### src/rtl/hazard_unit.sv
// Pipeline hazard controller: tracks E/M/W destination shadows and drives
// stall, flush and forwarding selects plus saturating stall/flush counters.
module hazard_unit #(
    parameter int unsigned CNT_W = 16
) (
    input  logic             clk,
    input  logic             reset,
    input  logic             valid_d,
    input  logic [4:0]       rs1_d,
    input  logic [4:0]       rs2_d,
    input  logic [4:0]       rd_d,
    input  logic             reg_write_d,
    input  logic [1:0]       result_src_d,
    input  logic             pc_src_e,
    input  logic             mem_busy_m,
    output logic             stall_f,
    output logic             stall_d,
    output logic             flush_d,
    output logic             flush_e,
    output logic             stall_e,
    output logic             stall_m,
    output logic [1:0]       fwd_a_e,
    output logic [1:0]       fwd_b_e,
    output logic [CNT_W-1:0] stall_count,
    output logic [CNT_W-1:0] flush_count
);

    localparam logic [1:0] SrcLoad = 2'b01;
    localparam logic [1:0] SrcPc4  = 2'b10;

    typedef struct packed {
        logic       valid;
        logic [4:0] rd;
        logic       reg_write;
        logic [1:0] result_src;
    } stage_t;

    stage_t     e_q, e_d, m_q, m_d;
    logic [4:0] rs1_e_q, rs1_e_d, rs2_e_q, rs2_e_d;
    logic       valid_w_q, valid_w_d, reg_write_w_q, reg_write_w_d;
    logic [4:0] rd_w_q, rd_w_d;
    logic [CNT_W-1:0] stall_cnt_q, stall_cnt_d, flush_cnt_q, flush_cnt_d;

    logic load_use;
    logic m_wr, w_wr;

    assign load_use = valid_d && e_q.valid && (e_q.result_src == SrcLoad) && (e_q.rd != 5'd0)
                      && ((e_q.rd == rs1_d) || (e_q.rd == rs2_d));
    assign m_wr = m_q.valid && m_q.reg_write && (m_q.rd != 5'd0);
    assign w_wr = valid_w_q && reg_write_w_q && (rd_w_q != 5'd0);

    // Priority: memory stall, then control flush, then load-use.
    always_comb begin
        stall_f = 1'b0;
        stall_d = 1'b0;
        stall_e = 1'b0;
        stall_m = 1'b0;
        flush_d = 1'b0;
        flush_e = 1'b0;
        if (!reset) begin
            if (mem_busy_m) begin
                stall_f = 1'b1;
                stall_d = 1'b1;
                stall_e = 1'b1;
                stall_m = 1'b1;
            end else if (pc_src_e) begin
                flush_d = 1'b1;
                flush_e = 1'b1;
            end else if (load_use) begin
                stall_f = 1'b1;
                stall_d = 1'b1;
                flush_e = 1'b1;
            end
        end
    end

    // M beats W; an M-stage load match is excluded by the load-use stall.
    always_comb begin
        fwd_a_e = 2'b00;
        fwd_b_e = 2'b00;
        if (!reset) begin
            if (w_wr && (rd_w_q == rs1_e_q)) fwd_a_e = 2'b01;
            if (w_wr && (rd_w_q == rs2_e_q)) fwd_b_e = 2'b01;
            if (m_wr && (m_q.rd == rs1_e_q)) fwd_a_e = (m_q.result_src == SrcPc4) ? 2'b11 : 2'b10;
            if (m_wr && (m_q.rd == rs2_e_q)) fwd_b_e = (m_q.result_src == SrcPc4) ? 2'b11 : 2'b10;
        end
    end

    always_comb begin
        e_d           = e_q;
        m_d           = m_q;
        rs1_e_d       = rs1_e_q;
        rs2_e_d       = rs2_e_q;
        valid_w_d     = 1'b0;
        reg_write_w_d = 1'b0;
        rd_w_d        = rd_w_q;
        stall_cnt_d   = stall_cnt_q;
        flush_cnt_d   = flush_cnt_q;
        if (!mem_busy_m) begin
            valid_w_d     = m_q.valid;
            reg_write_w_d = m_q.reg_write;
            rd_w_d        = m_q.rd;
            m_d           = e_q;
            if (flush_e) begin
                e_d = '0;
            end else begin
                e_d.valid      = valid_d;
                e_d.rd         = rd_d;
                e_d.reg_write  = reg_write_d && valid_d;
                e_d.result_src = result_src_d;
            end
            rs1_e_d = rs1_d;
            rs2_e_d = rs2_d;
        end
        if (stall_d && (stall_cnt_q != '1)) stall_cnt_d = stall_cnt_q + 1'b1;
        if (flush_d && (flush_cnt_q != '1)) flush_cnt_d = flush_cnt_q + 1'b1;
    end

    always_ff @(posedge clk) begin
        if (reset) begin
            e_q           <= '0;
            m_q           <= '0;
            rs1_e_q       <= '0;
            rs2_e_q       <= '0;
            valid_w_q     <= 1'b0;
            reg_write_w_q <= 1'b0;
            rd_w_q        <= '0;
            stall_cnt_q   <= '0;
            flush_cnt_q   <= '0;
        end else begin
            e_q           <= e_d;
            m_q           <= m_d;
            rs1_e_q       <= rs1_e_d;
            rs2_e_q       <= rs2_e_d;
            valid_w_q     <= valid_w_d;
            reg_write_w_q <= reg_write_w_d;
            rd_w_q        <= rd_w_d;
            stall_cnt_q   <= stall_cnt_d;
            flush_cnt_q   <= flush_cnt_d;
        end
    end

    assign stall_count = stall_cnt_q;
    assign flush_count = flush_cnt_q;

endmodule

### config.mk
export PLATFORM = asap7
export DESIGN_NAME = hazard_unit
export DESIGN_NICKNAME = d
export VERILOG_FILES = /design/src/rtl/hazard_unit.sv
export SDC_FILE = /design/constraint.sdc
export NUM_CORES = 1
export LEC_CHECK = 0
export BUFFER_PORTS_ARGS = -buffer_cell BUFx2_ASAP7_75t_R
export CAP_MARGIN = 20
export CORE_ASPECT_RATIO = 1.5
export CORE_MARGIN = 1.2
export CORE_UTILIZATION = 50
export CORNER = BC
export CTS_BUF_LIST = BUFx4_ASAP7_75t_R BUFx8_ASAP7_75t_R
export CTS_CLUSTER_SIZE = 28
export DETAILED_ROUTE_END_ITERATION = 12
export HOLD_SLACK_MARGIN = 10.0
export PLACE_DENSITY = 0.78
export SLEW_MARGIN = 40
export SYNTH_ARGS = -nofsm -noshare
export SYNTH_HDL_FRONTEND = slang
export SYNTH_SLANG_ARGS = --single-unit
### constraint.sdc
# times in ps, capacitances in fF
create_clock -name clk -period 240 [get_ports clk]
set_clock_uncertainty 20 [all_clocks]
set_input_delay 48 -clock clk [delete_from_list [all_inputs] [get_ports clk]]
set_output_delay 48 -clock clk [all_outputs]
set_load 0.5 [all_outputs]
==> results of run 1 <==
flip-flops by register name, summed over array words and instances, names as in the netlist:
signal         cells
rd_w_q             5
stall_count       16
flush_count       16
m_q                9
e_q                9
rs2_e_q            5
rs1_e_q            5
reg_write_w_q      1
valid_w_q          1
kinds of logic after synthesis:
logic type / after synthesis
flip-flops: 67
XOR/XNOR: 34
buffers and inverters: 74
AND/OR/NAND/NOR: 126
AO/OA/AOI/OAI: 72
synthesized netlist by cell type:
library cell,count
INVx2,2
XNOR2x1,4
AND3x1,11
NOR2x1,13
INVx1,53
XOR2x2,10
AND4x2,2
OR4x1,15
OA211x2,28
BUFx12f,1
OA31x2,1
OR5x1,3
BUFx2,16
OR3x1,17
AO21x2,1
OR3x2,2
OR2x2,10
AND4x1,8
XNOR2x2,20
NAND2x1,33
AND3x2,2
BUFx6f,2
AOI211x1,8
AO32x1,9
OAI21x1,8
AOI21x1,6
AO21x1,6
NOR3x1,1
OA21x2,5
AND5x1,3
DFFHQNx1,67
AND2x2,6
area by class of cell:
cell class	count	area, µm²
clock inverters	4	0.277
flip-flops and latches	67	19.6
inverters	55	2.43
repair buffers	146	11.8
fillers	518	31.6
multi-input cells	232	26.0
clock buffers	12	1.44
well taps	88	2.57
stage by stage:
stage / instance area [µm²] / hold slack (ps)
2_1_floorplan: 49.6 / 17.7
3_3_place_gp: 59.4 / 19.1
3_5_place_dp: 59.4 / 19.5
4_1_cts: 63.7 / 12.0
5_1_grt: 64.0 / 11.8
6_report: 64.0 / 12.9
critical path, cell delays in order, from the launching register on:
cell and delay, ps:
DFFHQNx1 50, XNOR2x2 29, OR5x1 35, AOI211x1 18, BUFx3 17, OAI21x1 8, INVx1 12, BUFx3 14
how the worst max path moves through the flow:
stage / slack, ps / to / from
after CTS: -57 / stall_f / e_q[7]$_SDFFE_PP0N_
after global placement: -20 / stall_f / rs2_d[3]
after floorplan: -10 / stall_count[5]$_SDFFE_PP0P_ / e_q[7]$_SDFFE_PP0N_
after detailed placement: -21 / stall_f / rs2_d[3]
final: -58 / stall_f / e_q[7]$_SDFFE_PP0N_
after global routing: -66 / stall_f / e_q[7]$_SDFFE_PP0N_
power by group through the flow:
stage	combinational, mW	clock (mW)	sequential (mW)
2_1_floorplan	0.0924	0	0.464
3_3_place_gp	0.125	0	0.462
3_5_place_dp	0.126	0	0.463
4_1_cts	0.137	0.308	0.448
5_1_grt	0.145	0.320	0.449
6_report	0.139	0.306	0.448
per-layer routing:
| metal | track usage | up-vias | share of wire |
|---|---|---|---|
| M6 | 0 | 0 | 0 |
| M7 | 0 | - | 0 |
| M1 | - | 1544 | - |
| M5 | 0.0304 | 0 | 0.036 |
| M4 | 0.0271 | 40 | 0.068 |
| M2 | 0.146 | 1953 | 0.35 |
| M3 | 0.178 | 141 | 0.55 |
repair_timing:
item,4_1_cts,5_1_grt
hold buffers,29,0
hold endpoints to repair,20,0
setup buffers,3,4
cloned,0,0
gates resized for setup,10,1
setup endpoints to repair,10,18
pin swaps,16,12
==> results.tsv, run 1 <==
metric	value	unit
Routed M2 length	338	µm
global-route wire length before repair	1.59	mm
Internal	0.671	mW
area share of and/or/nand/nor cells after synthesis	0.236	
synth top area cells	DFFHQNx1 (39%), OA211x2 (6.6%), XNOR2x2 (6.5%)	
post-synthesis xor/xnor area fraction	0.111	
worst slew slack as a fraction of its limit	0.723	
total standard cell area after synthesis	49.6	µm²
routed wire length	976	µm
number of inserted diodes	0	
average vias per placed instance	6.09	
worst r2r src	e_q[7]$_SDFFE_PP0N_	
Post-Layout Cell Count	604	
die outline area	154	µm²
HPWL after DPL	730	µm
largest family of logic cells by synthesized area	simple AND/OR/NAND/NOR gates	
RSZ-0062 raised after global routing	yes	
adder-cell share of the synthesized area	0	
setup ws final	-58.2	ps
synth-to-layout area growth	29.0	%
number of standard cells after synthesis	373	
proportion of synthesized chip area in sequential cells	0.394	
part of the power in the clock network	0.342	
hold path depth	3	
Top Ports	65	
Critical Path Start Type	flip-flop	
class of the tightest hold or removal check	in2reg	
final worst path period need	298	ps
setup TNS after final layout	-393	ps
Remaining DRCs	0	
fraction of power spent switching nets	0.248	
share of the synthesized area in the top cell type	0.394	
Global Route Usage Sum	0.0795	
reported max-cap violation count	0	
Avg Cell Area, Syn	0.133	µm²
clock buffers created by TritonCTS	9	
combinational fraction of design power	0.156	
Detailed Routing Iterations Pass 1	4	
Unique masters post-synth	32	
cell accounting for the most synthesized area	DFFHQNx1	
total of buffers placed on input and output ports	64	
Peak Freq	3350	MHz
number of DRC markers after the initial detailed-route iteration	77	
flop-to-flop setup slack	-14	ps
share of final-layout standard cells stronger than drive strength 1	0.496	
post-placement setup slack	-20.8	ps
total power density per cell area	13900	nW/µm²
warning count from the yosys run	1	
CTS H-tree depth	3	
instance count after placement with tap cells included	552	
Final Net Count	534	
amount of wire on M4 after detailed routing	66	µm
number of clock sinks	67	
overflow left after global routing	0	
critical path capture point type	primary output	
number of flip-flops and latches in the synthesized netlist	67	
end of the worst register-to-register path	stall_count[5]$_SDFFE_PP0P_	
most frequent standard cell in the layout excluding fill and tap cells	BUFx2	
sw power	0.222	mW
total M3 wirelength after detailed routing	535	µm
synthesized-area fraction occupied by ao, oa, aoi and oai cells	0.175	
arrival time of data at the critical path endpoint	230	ps
vias after detailed routing	3678	
Detail Route Antenna Nets	0	
clock latency at the later pin of the worst-skew pair	47	ps
Final Hold Violating Endpoints	0	
violated checks	setup timing	
worst min-delay path startpoint	valid_d	
Root Buffer	BUFx4	
deepest clock path buffer count	2	
total power after layout	0.893	mW
WHS Endpoint	e_q[2]$_SDFFE_PP0N_	
number of rows in the core area	44	
Worst VDD drop	3.70	mV
via count of the first global-routing pass	3643	
average wire per standard cell	1.62	µm
top library cells by usage in the layout, fill and taps aside	BUFx2 (86), DFFHQNx1 (63), BUFx3 (56)	
final estimated routing congestion in global placement	0.556	
critical path peak fanout	4	
synthesized netlist net count	396	
Max Slew Vio Count	0	
pin count of the biggest net entering global routing	56	
data required time at the worst endpoint	172	ps
effective utilization at floorplan	0.519	
post-route fraction of the period consumed by the critical path	1.24	
Post-Route Utilization	0.670	
worst reg2reg path depth	8	
vertical extent of the die	14.6	µm
result of the run	finished, violations left	
kind of critical path	reg2out	
Lkg Pwr	43.3	nW
post-CTS clock slew at the launch and capture registers of the worst setup and hold paths	17	ps
area of the core	95.6	µm²
setup violation total in the final timing report	17	
register share of total power	0.502	
worst slew pin tran	88.7	ps
TritonCTS clock tree	done	
floorplan die width	10.5	µm
Note: power is estimated with default switching activity, not from simulation.
==> inputs of run 2 (changes only) <==
ABC_AREA = 1   (was unset)
PLACE_DENSITY = 0.77   (was 0.78)
==> run 2 against run 1 <==
The run still ends with setup timing unresolved. Sequential power fell by 0.9%. Sequential share of layout area down 3.0 points. Global-route usage is 0.073 points higher. Synthesized cell count rose by 16%. Clock-buffer cell count unchanged. Clock power shrank 5%. Register-to-register slack better by 19 ps. Critical endpoint is now flush_e. Largest power group unchanged.
==> results.tsv, run 2 <==
metric	value	unit	change
synth top area cells	DFFHQNx1 (34%), XNOR2x2 (7.3%), AOI21x1 (6.4%)		was DFFHQNx1 (39%), OA211x2 (6.6%), XNOR2x2 (6.5%)
data required time at the worst endpoint	172	ps	about the same
total power density per cell area	12200	nW/µm²	was 13900 nW/µm²
arrival time of data at the critical path endpoint	210	ps	was 230 ps
average vias per placed instance	5.95		was 6.09
number of DRC markers after the initial detailed-route iteration	77		unchanged
Global Route Usage Sum	0.0802		was 0.0795
setup violation total in the final timing report	7		was 17
ys async rst share	0		unchanged
vertical extent of the die	15.5	µm	was 14.6 µm
clock latency at the later pin of the worst-skew pair	47	ps	about the same
most numerous cell in the Yosys netlist	INVx1		was DFFHQNx1
worst slew pin tran	67.7	ps	was 88.7 ps
Detail Route Antenna Nets	0		unchanged
critical path capture point type	primary output		unchanged
Post-Layout Cell Count	665		was 604
share of final-layout standard cells stronger than drive strength 1	0.427		was 0.496
Unique masters post-synth	30		was 32
Internal	0.639	mW	was 0.671 mW
cell accounting for the most synthesized area	DFFHQNx1		unchanged
top library cells by usage in the layout, fill and taps aside	BUFx2 (97), INVx1 (79), DFFHQNx1 (62)		was BUFx2 (86), DFFHQNx1 (63), BUFx3 (56)
proportion of synthesized chip area in sequential cells	0.343		was 0.394
Peak Freq	3600	MHz	was 3350 MHz
Final Net Count	589		was 534
fraction of power spent switching nets	0.263		was 0.248
deepest clock path buffer count	2		unchanged
clock buffers created by TritonCTS	9		unchanged
Worst VDD drop	3.38	mV	was 3.70 mV
warning count from the yosys run	1		unchanged
routed wire length	1.08	mm	was 976 µm
final estimated routing congestion in global placement	0.536		was 0.556
number of flip-flops and latches in the synthesized netlist	67		unchanged
total of buffers placed on input and output ports	64		unchanged
post-CTS clock slew at the launch and capture registers of the worst setup and hold paths	17	ps	about the same
multi-input combinational cell area	32.6	µm²	was 26.0 µm²
die outline area	172	µm²	was 154 µm²
Final Hold Violating Endpoints	0		unchanged
violated checks	setup timing		unchanged
Post-synth top flop	DFFHQNx1		unchanged
setup ws final	-38.1	ps	was -58.2 ps
post-route fraction of the period consumed by the critical path	1.16		was 1.24
share of the synthesized area in the top cell type	0.343		was 0.394
total standard cell area after synthesis	56.9	µm²	was 49.6 µm²
number of standard cells after synthesis	433		was 373
number of rows in the core area	47		was 44
average wire per standard cell	1.62	µm	about the same
post-placement setup slack	2.72	ps	was -20.8 ps
total of fill cells in the finished design	544		was 518
total area of sequential cells	19.6	µm²	about the same
vias after detailed routing	3954		was 3678
Remaining DRCs	0		unchanged
Lkg Pwr	45.0	nW	was 43.3 nW
register share of total power	0.511		was 0.502
kind of critical path	reg2out		unchanged
worst slew slack as a fraction of its limit	0.788		was 0.723
sw power	0.229	mW	was 0.222 mW
overflow left after global routing	0		unchanged
most frequent standard cell in the layout excluding fill and tap cells	BUFx2		unchanged
Root Buffer	BUFx4		unchanged
critical path peak fanout	5		was 4
pin count of the biggest net entering global routing	30		was 56
reported max-cap violation count	0		unchanged
class of the tightest hold or removal check	in2reg		unchanged
Avg Cell Area, Syn	0.131	µm²	was 0.133 µm²
effective utilization at floorplan	0.519		about the same
Critical Path Start Type	flip-flop		unchanged
instance count after placement with tap cells included	592		was 552
combinational fraction of design power	0.152		was 0.156
area of the core	110	µm²	was 95.6 µm²
number of inserted diodes	0		unchanged
number of clock sinks	67		unchanged
synthesized netlist net count	456		was 396
part of the power in the clock network	0.337		was 0.342
most used standard cells in the synthesized netlist	INVx1 (80), DFFHQNx1 (67), NOR2x1 (36)		was DFFHQNx1 (67), INVx1 (53), NAND2x1 (33)
final worst path period need	278	ps	was 298 ps
global-route wire length before repair	1.79	mm	was 1.59 mm
RSZ-0062 raised after global routing	yes		unchanged
via count of the first global-routing pass	3933		was 3643
CTS H-tree depth	3		unchanged
Max Slew Vio Count	0		unchanged
synth-to-layout area growth	25.0	%	was 29.0%
TritonCTS clock tree	done		unchanged
HPWL after DPL	809	µm	was 730 µm
floorplan die width	11.1	µm	was 10.5 µm
Detailed Routing Iterations Pass 1	4		unchanged
result of the run	finished, violations left		unchanged
Top Ports	65		unchanged
run 2: cell types whose count changed after synthesis, sizes merged, moves of 10 or more:
cell,change
INV,+29
AOI21,+25
OR2,-10
XOR2,+12
AO22,+24
OA211,-28
OAI21,+18
NOR2,+24
OR4,-13
OR3,-18
run 2: path summary, 6_finish.rpt:
path / start / endpoint / slack [ps] / cells after the start
worst max-delay path: e_q[3]$_SDFFE_PP0N_ / flush_e / -38 / 7
worst max register to register: e_q[4]$_SDFFE_PP0N_ / e_q[0]$_SDFFE_PP0N_ / 5 / 10
worst min register to register: e_q[8]$_SDFFE_PP0N_ / e_q[8]$_SDFFE_PP0N_ / 16 / 1
worst min-delay path: rd_d[4] / e_q[7]$_SDFFE_PP0N_ / 15 / 5
run 2: area by class of cell:
type / count / area share
Multi-Input combinational cell: 267 / 0.459
Timing Repair Buffer: 137 / 0.151
Tap cell: 94 / 0.0386
Clock buffer: 12 / 0.0183
Clock inverter: 4 / 0.00431
Sequential cell: 67 / 0.276
Inverter: 84 / 0.0527
run 2: cell families after synthesis:
logic type | synth area share
and+or+nand+nor | 0.218
AOI/OAI and AO/OA | 0.215
buffers and inverters | 0.0884
DFF | 0.343
xor gates and xnor gates | 0.135
run 2: per-layer routing:
metal	wire [µm]	global-route usage	up-vias
M1	-	-	1640
M2	369	0.155	2101
M3	595	0.178	175
M4	84	0.0270	36
M5	28	0.0244	2
M6	0	0	0
M7	0	0	-
run 2: timing repair:
item                       CTS  global route
setup buffers               10             7
cloned                       0             0
hold endpoints to repair    21             0
setup endpoints to repair    7            20
pin swaps                   11             3
gates resized for setup     12             3
hold buffers                40             0
run 2: per-stage QoR:
step           utilization  hold WS (ps)  TNS [ps]  instance area (µm²)  total power [mW]
6_report             0.648          15.1      -198                 71.1             0.868
5_1_grt              0.648          13.2      -250                 71.1             0.890
4_1_cts              0.642          13.0      -199                 70.4             0.868
3_5_place_dp         0.590          15.4         0                 64.7             0.570
3_3_place_gp         0.590          15.1         0                 64.7             0.568
2_1_floorplan            -          14.2      -106                 57.1             0.546
run 2: critical path, cell delays in order, from the launching register on:
cell and delay (ps):
DFFHQNx2 52, XNOR2x2 25, NOR2x1 9, NAND3x1 14
AOI21x1 15, BUFx3 17, AO21x1 16, BUFx3 13
run 2: power groups by stage:
stage	Combinational (mW)	Clock [mW]	Sequential [mW]
6_report	0.132	0.292	0.444
5_1_grt	0.138	0.309	0.444
2_1_floorplan	0.0883	0	0.458
4_1_cts	0.130	0.295	0.444
3_5_place_dp	0.111	0	0.459
3_3_place_gp	0.110	0	0.458
==> inputs of run 3 (changes only) <==
PLACE_DENSITY = 0.75   (was 0.77)
SETUP_SLACK_MARGIN = 30.0   (was unset)
clock period = 330 ps   (was 240 ps; I/O delays follow)
==> run 3 against run 2 <==
The flow now finishes without violations. Total power decreased by 28%. Sequential cell count stayed put. Cell count fell by 7.4%. Clock power shrank 25%. Sequential share of layout area increased by 1.8 points. Hold slack got worse by 3.0 ps. Routed wire length is 6.4% lower. Sequential power decreased by 27%. Largest cell class unchanged.
==> results.tsv, run 3 (same netlist as run 2, synthesis figures left out) <==
metric	value	unit	change
total M3 wirelength after detailed routing	520	µm	was 595 µm
worst slew pin tran	70.9	ps	was 67.7 ps
average wire per standard cell	1.64	µm	was 1.62 µm
post-CTS clock slew at the launch and capture registers of the worst setup and hold paths	17	ps	about the same
Final Cell Area	66.7	µm²	was 71.1 µm²
data required time at the worst endpoint	244	ps	was 172 ps
number of DRC markers after the initial detailed-route iteration	90		was 77
result of the run	finished, final reports clean		was finished, violations left
synth-to-layout area growth	17.3	%	was 25.0%
TritonCTS clock tree	done		unchanged
Routed M2 length	383	µm	was 369 µm
post-placement setup slack	53.0	ps	was 2.72 ps
worst slew slack as a fraction of its limit	0.778		was 0.788
most frequent standard cell in the layout excluding fill and tap cells	INVx1		was BUFx2
Post-Layout Cell Count	616		was 665
Final Hold Violating Endpoints	0		unchanged
deepest clock path buffer count	2		unchanged
end of the worst register-to-register path	flush_count[13]$_SDFFE_PP0P_		was e_q[0]$_SDFFE_PP0N_
critical path capture point type	primary output		unchanged
class of the tightest hold or removal check	in2reg		unchanged
setup ws final	35.7	ps	was -38.1 ps
pin count of the biggest net entering global routing	30		unchanged
worst r2r src	flush_count[1]$_SDFFE_PP0P_		was e_q[4]$_SDFFE_PP0N_
clock buffers created by TritonCTS	9		unchanged
number of inserted diodes	0		unchanged
setup violation total in the final timing report	0		was 7
CTS H-tree depth	3		unchanged
final worst path period need	294	ps	
Detail Route Antenna Nets	0		unchanged
global-route wire length before repair	1.68	mm	was 1.79 mm
critical path peak fanout	4		was 5
Lkg Pwr	40.9	nW	was 45.0 nW
overflow left after global routing	0		unchanged
Detailed Routing Iterations Pass 1	4		unchanged
vertical extent of the die	15.5	µm	unchanged
total of buffers placed on input and output ports	64		unchanged
area of the core	110	µm²	unchanged
Worst VDD drop	2.44	mV	was 3.38 mV
effective utilization at floorplan	0.519		unchanged
Global Route Usage Sum	0.0753		was 0.0802
die outline area	172	µm²	unchanged
post-placement cell area	63.8	µm²	was 64.7 µm²
HPWL after DPL	808	µm	was 809 µm
number of clock sinks	67		unchanged
number of rows in the core area	47		unchanged
startpoint of the worst setup timing path	m_q[6]$_SDFFE_PP0N_		was e_q[3]$_SDFFE_PP0N_
worst reg2reg path depth	8		was 10
multi-input combinational cell area	32.3	µm²	was 32.6 µm²
total power density per cell area	9340	nW/µm²	was 12200 nW/µm²
Peak Freq	3400	MHz	
total area of sequential cells	19.6	µm²	about the same
total of fill cells in the finished design	613		was 544
Top Ports	65		unchanged
Remaining DRCs	0		unchanged
routed wire length	1.01	mm	was 1.08 mm
final estimated routing congestion in global placement	0.565		was 0.536
floorplan die width	11.1	µm	unchanged
average vias per placed instance	5.92		was 5.95
arrival time of data at the critical path endpoint	208	ps	was 210 ps
flop-to-flop setup slack	58	ps	was 5 ps
CP Capture Point	fwd_b_e[0]		was flush_e
reported max-cap violation count	0		unchanged
RSZ-0062 raised after global routing	yes		unchanged
via count of the first global-routing pass	3673		was 3933
kind of critical path	reg2out		unchanged
top library cells by usage in the layout, fill and taps aside	INVx1 (79), BUFx2 (71), DFFHQNx1 (63)		was BUFx2 (97), INVx1 (79), DFFHQNx1 (62)
clock latency at the later pin of the worst-skew pair	47	ps	about the same
Root Buffer	BUFx4		unchanged
Critical Path Start Type	flip-flop		unchanged
instance count after placement with tap cells included	585		was 592
vias after detailed routing	3649		was 3954
Final Net Count	540		was 589
amount of wire on M4 after detailed routing	69	µm	was 84 µm
post-route fraction of the period consumed by the critical path	0.892		
setup TNS after final layout	0	ps	was -198 ps
share of final-layout standard cells stronger than drive strength 1	0.366		was 0.427
Max Slew Vio Count	0		unchanged
[run 3: cell types whose count changed in the layout (fill, tap and decap cells not counted), sizes merged]
cell / previous run / this run
BUF: 149 / 100
[run 3: timing repair]
action	CTS	global route
setup buffers	3	5
hold endpoints to repair	7	0
endpoints found under the setup margin	2	3
hold buffers	7	0
pin swaps	0	3
resized for setup	2	3
[run 3: metrics by stage]
stage	hold slack (ps)	power, mW	util
global route	10.0	0.639	0.609
global placement	15.3	0.412	0.582
finish	12.0	0.623	0.609
detailed placement	15.8	0.412	0.582
CTS	10.3	0.625	0.604
floorplan	14.2	0.397	-
[run 3: worst min-delay path by stage]
stage	from	to	slack, ps	depth (start not counted)
2_1_floorplan	e_q[8]$_SDFFE_PP0N_	e_q[8]$_SDFFE_PP0N_	14	1
3_3_place_gp	e_q[8]$_SDFFE_PP0N_	e_q[8]$_SDFFE_PP0N_	15	1
3_5_place_dp	e_q[8]$_SDFFE_PP0N_	e_q[8]$_SDFFE_PP0N_	16	1
4_1_cts	rd_d[1]	e_q[4]$_SDFFE_PP0N_	10	3
5_1_grt	rd_d[1]	e_q[4]$_SDFFE_PP0N_	10	3
6_report	rd_d[1]	e_q[4]$_SDFFE_PP0N_	12	3
[run 3: layout make-up]
class                           instances  area share
Tap cell                               94      0.0411
Clock inverter                          4     0.00437
Clock buffer                           12      0.0205
Inverter                               84      0.0562
Multi-Input combinational cell        267       0.484
Sequential cell                        67       0.294
Timing Repair Buffer                   88      0.0998
[run 3: per-layer routing]
metal  vias up  part of all wire  track usage
M5           0             0.034       0.0288
M1        1542                 -            -
M4          40             0.068       0.0279
M7           -                 0            0
M6           0                 0            0
M2        1926              0.38        0.152
M3         141              0.52        0.156
[run 3: power by group]
group	leakage (nW)	switching [mW]	internal, mW
combinational	28.5	0.0400	0.0417
sequential	11.2	0.00869	0.314
clock	1.26	0.113	0.105
total	40.9	0.162	0.461
[run 3: worst max-delay path, stage by stage, from the launching register on]
cell and delay [ps]:
DFFHQNx1 49, AND4x1 28, AOI211x1 21, AND3x1 22, AOI21x1 10, OA21x2 18, BUFx2 13
